## src/rtl/ex_mem_stage.sv

```systemverilog
// ---------------------------------------------------------------------------
// ex_mem_stage
//
// Pipeline register between the 16-bit ALU and the memory/writeback stage.
// Results from the ALU are held in a two-entry skid buffer (head + skid)
// under a valid/ready handshake. The stage also keeps the architectural
// carry/zero/equal status register and exposes the head entry as a
// forwarding tap. A flush discards everything buffered plus the entry
// offered in the same cycle.
//
// Ports
//   clk, rst                  clock, asynchronous active-high reset
//   in_valid / in_ready       upstream handshake
//   in_result, in_cout,
//   in_zero, in_equal, in_op  ALU result, status bits and control code
//   in_rd, in_wb_en,
//   in_mem_rd, in_mem_wr,
//   in_store_data             destination and memory-control fields
//   flush                     drop all buffered and incoming entries
//   out_valid / out_ready     downstream handshake
//   out_*                     head entry fields
//   flag_carry/zero/equal     status register
//   fwd_valid/fwd_rd/
//   fwd_result                forwarding tap (head entry with wb_en set)
// ---------------------------------------------------------------------------
// state   | meaning
// --------+---------------------------------------------
// S_EMPTY | no entry buffered, head invalid
// S_ONE   | head holds the only entry
// S_FULL  | head and skid both hold entries, in_ready low
// ---------------------------------------------------------------------------
module ex_mem_stage #(
    parameter int DATA_WIDTH = 16,
    parameter int OP_SIZE    = 4,
    parameter int RA_WIDTH   = 4
) (
    input  logic                  clk,
    input  logic                  rst,

    input  logic                  in_valid,
    output logic                  in_ready,
    input  logic [DATA_WIDTH-1:0] in_result,
    input  logic                  in_cout,
    input  logic                  in_zero,
    input  logic                  in_equal,
    input  logic [OP_SIZE-1:0]    in_op,
    input  logic [RA_WIDTH-1:0]   in_rd,
    input  logic                  in_wb_en,
    input  logic                  in_mem_rd,
    input  logic                  in_mem_wr,
    input  logic [DATA_WIDTH-1:0] in_store_data,

    input  logic                  flush,

    output logic                  out_valid,
    input  logic                  out_ready,
    output logic [DATA_WIDTH-1:0] out_result,
    output logic [DATA_WIDTH-1:0] out_store_data,
    output logic [RA_WIDTH-1:0]   out_rd,
    output logic                  out_wb_en,
    output logic                  out_mem_rd,
    output logic                  out_mem_wr,

    output logic                  flag_carry,
    output logic                  flag_zero,
    output logic                  flag_equal,

    output logic                  fwd_valid,
    output logic [RA_WIDTH-1:0]   fwd_rd,
    output logic [DATA_WIDTH-1:0] fwd_result
);

    localparam logic [1:0] S_EMPTY = 2'd0;
    localparam logic [1:0] S_ONE   = 2'd1;
    localparam logic [1:0] S_FULL  = 2'd2;

    localparam logic [OP_SIZE-1:0] OP_COMP = OP_SIZE'(11);

    typedef struct packed {
        logic [DATA_WIDTH-1:0] result;
        logic [DATA_WIDTH-1:0] store_data;
        logic [RA_WIDTH-1:0]   rd;
        logic                  wb_en;
        logic                  mem_rd;
        logic                  mem_wr;
    } entry_t;

    logic [1:0] state;
    entry_t     head;
    entry_t     skid;
    entry_t     in_entry;
    logic       accept;
    logic       retire;

    always_comb begin
        in_entry            = '0;
        in_entry.result     = in_result;
        in_entry.store_data = in_store_data;
        in_entry.rd         = in_rd;
        in_entry.wb_en      = in_wb_en;
        in_entry.mem_rd     = in_mem_rd;
        in_entry.mem_wr     = in_mem_wr;
    end

    // in_ready comes straight from the state register, so it never
    // depends combinationally on out_ready.
    assign in_ready  = (state != S_FULL);
    assign out_valid = (state != S_EMPTY);

    assign accept = in_valid & in_ready & ~flush;
    assign retire = out_valid & out_ready;

    always_ff @(posedge clk or posedge rst) begin
        if (rst) begin
            state <= S_EMPTY;
            head  <= '0;
            skid  <= '0;
        end else if (flush) begin
            // A retire in this cycle has already been taken downstream;
            // everything else, including the offered entry, is dropped.
            state <= S_EMPTY;
            head  <= '0;
            skid  <= '0;
        end else begin
            case (state)
                S_EMPTY: begin
                    if (accept) begin
                        head  <= in_entry;
                        state <= S_ONE;
                    end
                end
                S_ONE: begin
                    case ({accept, retire})
                        2'b10: begin
                            skid  <= in_entry;
                            state <= S_FULL;
                        end
                        2'b01: state <= S_EMPTY;
                        2'b11: head  <= in_entry;
                        default: ;
                    endcase
                end
                S_FULL: begin
                    if (retire) begin
                        head  <= skid;
                        state <= S_ONE;
                    end
                end
                default: state <= S_EMPTY;
            endcase
        end
    end

    // Status register follows accepted entries only; a flush does not
    // roll it back, it only blocks the update for the flush-cycle entry.
    always_ff @(posedge clk or posedge rst) begin
        if (rst) begin
            flag_carry <= 1'b0;
            flag_zero  <= 1'b0;
            flag_equal <= 1'b0;
        end else if (accept) begin
            if (in_op == OP_COMP) begin
                flag_equal <= in_equal;
            end else begin
                flag_carry <= in_cout;
                flag_zero  <= in_zero;
            end
        end
    end

    assign out_result     = head.result;
    assign out_store_data = head.store_data;
    assign out_rd         = head.rd;
    assign out_wb_en      = head.wb_en;
    assign out_mem_rd     = head.mem_rd;
    assign out_mem_wr     = head.mem_wr;

    assign fwd_valid  = out_valid & head.wb_en;
    assign fwd_rd     = head.rd;
    assign fwd_result = head.result;

endmodule

```

## config.mk

```make
export PLATFORM = asap7
export DESIGN_NAME = ex_mem_stage
export DESIGN_NICKNAME = d
export VERILOG_FILES = /design/src/rtl/ex_mem_stage.sv
export SDC_FILE = /design/constraint.sdc
export NUM_CORES = 1
export LEC_CHECK = 0
export ABC_AREA = 1
export ABC_CLOCK_PERIOD_IN_PS = 560
export BUFFER_PORTS_ARGS = -buffer_cell BUFx3_ASAP7_75t_R
export CAP_MARGIN = 40
export CORE_ASPECT_RATIO = 1.25
export CORE_MARGIN = 1.5
export CORE_UTILIZATION = 32
export CORNER = TC
export CTS_BUF_LIST = BUFx4_ASAP7_75t_R BUFx8_ASAP7_75t_R
export DETAILED_ROUTE_END_ITERATION = 8
export MAX_ROUTING_LAYER = M5
export SETUP_SLACK_MARGIN = 50.0
export SYNTH_ARGS = -nofsm -noshare
export SYNTH_HDL_FRONTEND = slang
export SYNTH_SLANG_ARGS = --single-unit
```

## constraint.sdc

```tcl
# times in ps, capacitances in fF
create_clock -name clk -period 560 [get_ports clk]
set_clock_uncertainty 20 [all_clocks]
set_input_delay 84 -clock clk [delete_from_list [all_inputs] [get_ports clk]]
set_output_delay 84 -clock clk [all_outputs]
set_load 5 [all_outputs]
```

# Word level (Yosys, flattened, before mapping)
# Cells that the tools add are included.
[classes] eq_ne=11 n_mux=13 bitwise_logic=6 n_reduce_logical=10
[op_table] op="2-to-1 mux 39 bit" count=7
[op_table] op="one-hot mux 39 bit (3 select lines)" count=1
[op_table] op="equality test 2 bit, second input constant" count=3
[op_table] op="2-to-1 mux 2 bit" count=3
[op_table] op="!= test 3 bit, second input constant" count=2
[op_table] op="one-hot mux 2 bit (3 select lines)" count=1
[op_table] op="AND reduction 2 bit" count=3
[op_table] op="nonzero test 2 bit" count=3
[op_table] op="AND 1 bit" count=4
[op_table] op="equality test 2 x 1 -> 1 bit, second input constant" count=2
[op_table] op="equality test 4 bit, second input constant" count=1
[op_table] op="!= test 4 x 3 -> 1 bit, second input constant" count=1
[op_table] op="one-hot mux 2 bit (2 select lines)" count=1
[op_table] op="AND reduction 4 bit" count=1
[op_table] op="nonzero test 4 bit" count=1
[op_table] op="!= test 3 x 2 -> 1 bit, second input constant" count=1
[op_table] op="AND reduction 3 bit" count=1
[op_table] op="zero test 2 bit" count=1
[op_table] op="!= test 2 bit, second input constant" count=1
[op_table] op="inverter 1 bit" count=2
[word_totals] regBits=83 inputBits=51 output_inout_bits=65 word_cells=56

# Logic depth before layout (Yosys ltp)
[logic_depth] word_depth=7 depth_mapped=9 mapped_depth_nobuf=6

# Worst setup path after synthesis
# No wires, ideal clock.
[synth_path] kind="input to register" start="in flush" end="reg skid[0] (netlist name)" setup_ps=27.9 t_arrival_ps=254.8 required_ps=512.1 path_slack_ps=257.3 cell_stages=9 path_buffers=3 path_cell_list="BUFx6f > INVx3 > NAND2x2 > NOR2x2 > NAND2x1 > NAND2x1 > BUFx6f > BUFx6f > OAI22x1"
[synth_between] elab_chain_len=5 word_cells_on_any_way=7 cone_classes="eq/ne: 1; mux: 1; bitwise: 2; reduce/logical: 3"
[synth_lines] item="start, declared" line="53" source="input logic flush,"
[synth_lines] item="inverter 1 bit" line="110" source="assign accept = in_valid & in_ready & ~flush;"
[synth_lines] item="AND 1 bit" line="110"
[synth_lines] item="equality test 2 bit" line="133" source="case ({accept, retire})"
[synth_lines] item="nonzero test 2 bit (no source line)"
[synth_lines] item="AND reduction 2 bit (no source line)"
[synth_lines] item="end signal, assigned" line="135" source="skid <= in_entry;"
[synth_lines] item="end, declared" line="90" source="entry_t skid;"
# Parallel ways exist; a longest one is shown, timed or not.
# A chain may end at the register's enable or synchronous reset.

# Worst setup path after layout
[layout_path] start="reg state[0]" end="out in_ready"
[layout_between] elab_chain_len=1
[layout_lines] item="start, declared" line="88" source="logic [1:0] state;"
[layout_lines] item="start signal, assigned" line="115" source="state <= S_EMPTY;"
[layout_lines] item="start signal, assigned" line="121" source="state <= S_EMPTY;"
[layout_lines] item="start signal, assigned" line="129" source="state <= S_ONE;"
[layout_lines] item="!= test 2 bit" line="107" source="assign in_ready = (state != S_FULL);"
[layout_lines] item="end, declared" line="41" source="output logic in_ready,"
# Every way passes these cells.

==> flow_metrics.env <==
export IMPL_power_frac_comb=0.529
export IMPL_hold_class="in2reg"
export IMPL_synthCells=600
export IMPL_root_buffer="BUFx4"
export IMPL_crit_path_start_kind="flip-flop"
export IMPL_cts_setup_buffers=0
export IMPL_p_leak_nw=65.4
export IMPL_ys_top_cells_by_area="DFFASRHQNx1 (38%), NAND3x1 (15%), OAI21x1 (11%), OAI22x1 (7.1%), INVx1 (6.9%)"
export IMPL_synth_cell_type_count=20
export IMPL_routed_via_density=6.20
export IMPL_ioPinCount=116
export IMPL_maxSlewViolCount=0
export IMPL_yosysTopAreaCell="DFFASRHQNx1"
export IMPL_ant_nets=0
export IMPL_synth_xor_area_frac=0
export IMPL_nets=814
export IMPL_place_gp_congestion=0.538
export IMPL_dr_pass1_iters=4
export IMPL_drtIter0Drc=66
export IMPL_ir_drop_v=0.00132
export IMPL_synth_avg_cell_area_um2=0.138
export IMPL_n_antenna_cell=0
export IMPL_drc_errors=0
export IMPL_cts_tree="done"
export IMPL_initial_core_util=0.324
export IMPL_end_kind="primary output"
export IMPL_final_util=0.389
export IMPL_status="finished clean"
export IMPL_vias=5570
export IMPL_power_density_nw_per_um2=5490
export IMPL_critPathRequiredTime_ps=456
export IMPL_cts_made_buffers=9
export IMPL_cts_sinks=83
export IMPL_m3_length_um=861
export IMPL_num_rows=66
export IMPL_critical_path_max_fanout=41
export IMPL_internal_power_w=0.000279
export IMPL_placed_cell_area_um2=97.4
export IMPL_grt_pass1_vias=5461
export IMPL_netlist_area_um2=82.6
export IMPL_synth_seq_cells=83
export IMPL_core_um2=255
export IMPL_grt_max_degree=56
export IMPL_clock_latency_ps=65
export IMPL_htree_levels=3
export IMPL_totalWireLength_mm=1.80
export IMPL_die_h_um=21.0
export IMPL_relSlewSlack=0.340
export IMPL_fmax_ghz=2.28
export IMPL_synth_adder_area_share=0
export IMPL_synth_compound_area_frac=0.247
export IMPL_swShare=0.488
export IMPL_maxCapViolCount=0
export IMPL_clk_pin_slew_worst_paths_ps=25
export IMPL_areaGrowthSynthToFinish_pct=20.2
export IMPL_m2Wirelength_um=706
export IMPL_final_setup_tns_ps=0
export IMPL_synth_simple_area_share=0.233
export IMPL_routedWlPerCell_um=2.00
export IMPL_critical_path_arrival_ps=335
export IMPL_layout_common_cells="BUFx3 (131), INVx1 (130), DFFASRHQNx1 (83), TIEHIx1 (83), OAI21x1 (81)"
export IMPL_die_area_um2=364
export IMPL_layout_commonest_cell="BUFx3"
export IMPL_globalRouteOverflowTotal=0
export IMPL_crit_type="reg2out"
export IMPL_worst_pin_slew_ps=211
export IMPL_track_usage=0.0802
export IMPL_post_route_period_util=0.784
export IMPL_rsz0062_at_grt="no"
export IMPL_dr_wl_m4_um=117
export IMPL_fillCellCount=1306
export IMPL_power_frac_clock=0.180
export IMPL_drive_gt1_frac=0.210
export IMPL_synth_comb_area_leader="compound AO/OA/AOI/OAI gates"
export IMPL_ys_warn_count=1
export IMPL_ys_seq_area_frac=0.381
export IMPL_hpwl_mm=1.26
export IMPL_switchingPower_w=0.000266
export IMPL_grt_pass1_wl_mm=2.85
export IMPL_synth_top_area_share=0.381
export IMPL_dieWidth_um=17.4
export IMPL_port_buffers=115
export IMPL_seqPwrFrac=0.290
export IMPL_clock_path_buffers=2
export IMPL_p_total_w=0.000545
export IMPL_fin_crit_ps=439
export IMPL_finalHoldViolCount=0
export IMPL_final_setup_viol_count=0
export IMPL_stdcell_area_um2=99.3
## flip-flops by register name, summed over array words and instances, names as in the netlist
signal,count
fwd_result,16
flag_equal,1
flag_carry,1
out_mem_wr,1
skid,39
fwd_rd,4
state,2
out_mem_rd,1
flag_zero,1
out_wb_en,1
out_store_data,16
## worst max-delay path, stage by stage, from the launching register on
cell and delay (ps):
DFFASRHQNx1 71, INVx3 16, BUFx3 69, NOR2x1 61, INVx1 20, BUFx3 27
## repair_timing
| action | CTS | global route |
|---|---|---|
| endpoints found under the hold margin | 0 | 4 |
| hold buffers | 0 | 1 |
| gates resized for setup | 0 | 0 |
## path summary, 6_finish.rpt
check	slack, ps	start	depth (start not counted)	to
max	121	state[0]	5	in_ready
min in group asynchronous	20	rst	3	fwd_rd[1]
min	14	in_result[2]	3	skid[25]
max reg2reg	169	state[0]	8	fwd_result[13]
min reg2reg	35	skid[7]	1	skid[7]
max in group asynchronous	367	rst	5	out_mem_rd
## logic make-up after synthesis
group                  count (synthesis)
other                                  1
AOI/OAI and AO/OA                    166
and+or+nand+nor                      149
buffers and inverters                201
DFF                                   83
## cells in the mapped netlist
cell type,number
AND2x2,2
NAND2x2,3
OAI21x1,81
NOR2x1,8
OAI22x1,40
NAND2x1,50
OR3x1,3
NOR3x1,3
AOI21x1,42
BUFx2,51
BUFx4f,2
NAND3x1,79
TIEHIx1,1
BUFx6f,5
INVx1,131
AO21x1,3
INVx3,3
NOR2x2,1
BUFx3,9
DFFASRHQNx1,83
## metrics by stage
| step | hold slack, ps | cells | worst slack [ps] |
|---|---|---|---|
| final | 14.3 | 898 | 121 |
| after global routing | 7.65 | 898 | 102 |
| after CTS | 10.9 | 896 | 110 |
| after detailed placement | 35.7 | 882 | 171 |
| after global placement | 35.1 | 879 | 158 |
| after floorplan | 34.0 | 682 | 239 |
## final cells by class
type,instances,area (um^2),area share
Clock inverter,3,0.190,0.00191
Timing Repair Buffer,137,13.3,0.134
Tap cell,132,3.85,0.0388
Multi-Input combinational cell,315,39.7,0.400
Sequential cell,83,31.5,0.317
Inverter,134,5.98,0.0602
Clock buffer,11,1.20,0.0120
Tie cell,83,3.63,0.0366
## layer usage
| metal | vias up | GRT usage | share of wire |
|---|---|---|---|
| M5 | 0 | 0.0293 | 0.063 |
| M1 | 2133 | - | - |
| M6 | 0 | - | 0 |
| M2 | 3129 | 0.134 | 0.39 |
| M4 | 73 | 0.0179 | 0.065 |
| M7 | - | - | 0 |
| M3 | 235 | 0.121 | 0.48 |
## power groups by stage
stage	logic [W]	registers (W)	clock network, W
floorplan	0.000227	0.000160	0
global placement	0.000282	0.000162	0
detailed placement	0.000291	0.000162	0
CTS	0.000291	0.000158	0.000101
global route	0.000303	0.000159	0.000107
finish	0.000288	0.000158	0.0000982
Note: power is estimated with default switching activity, not from simulation.
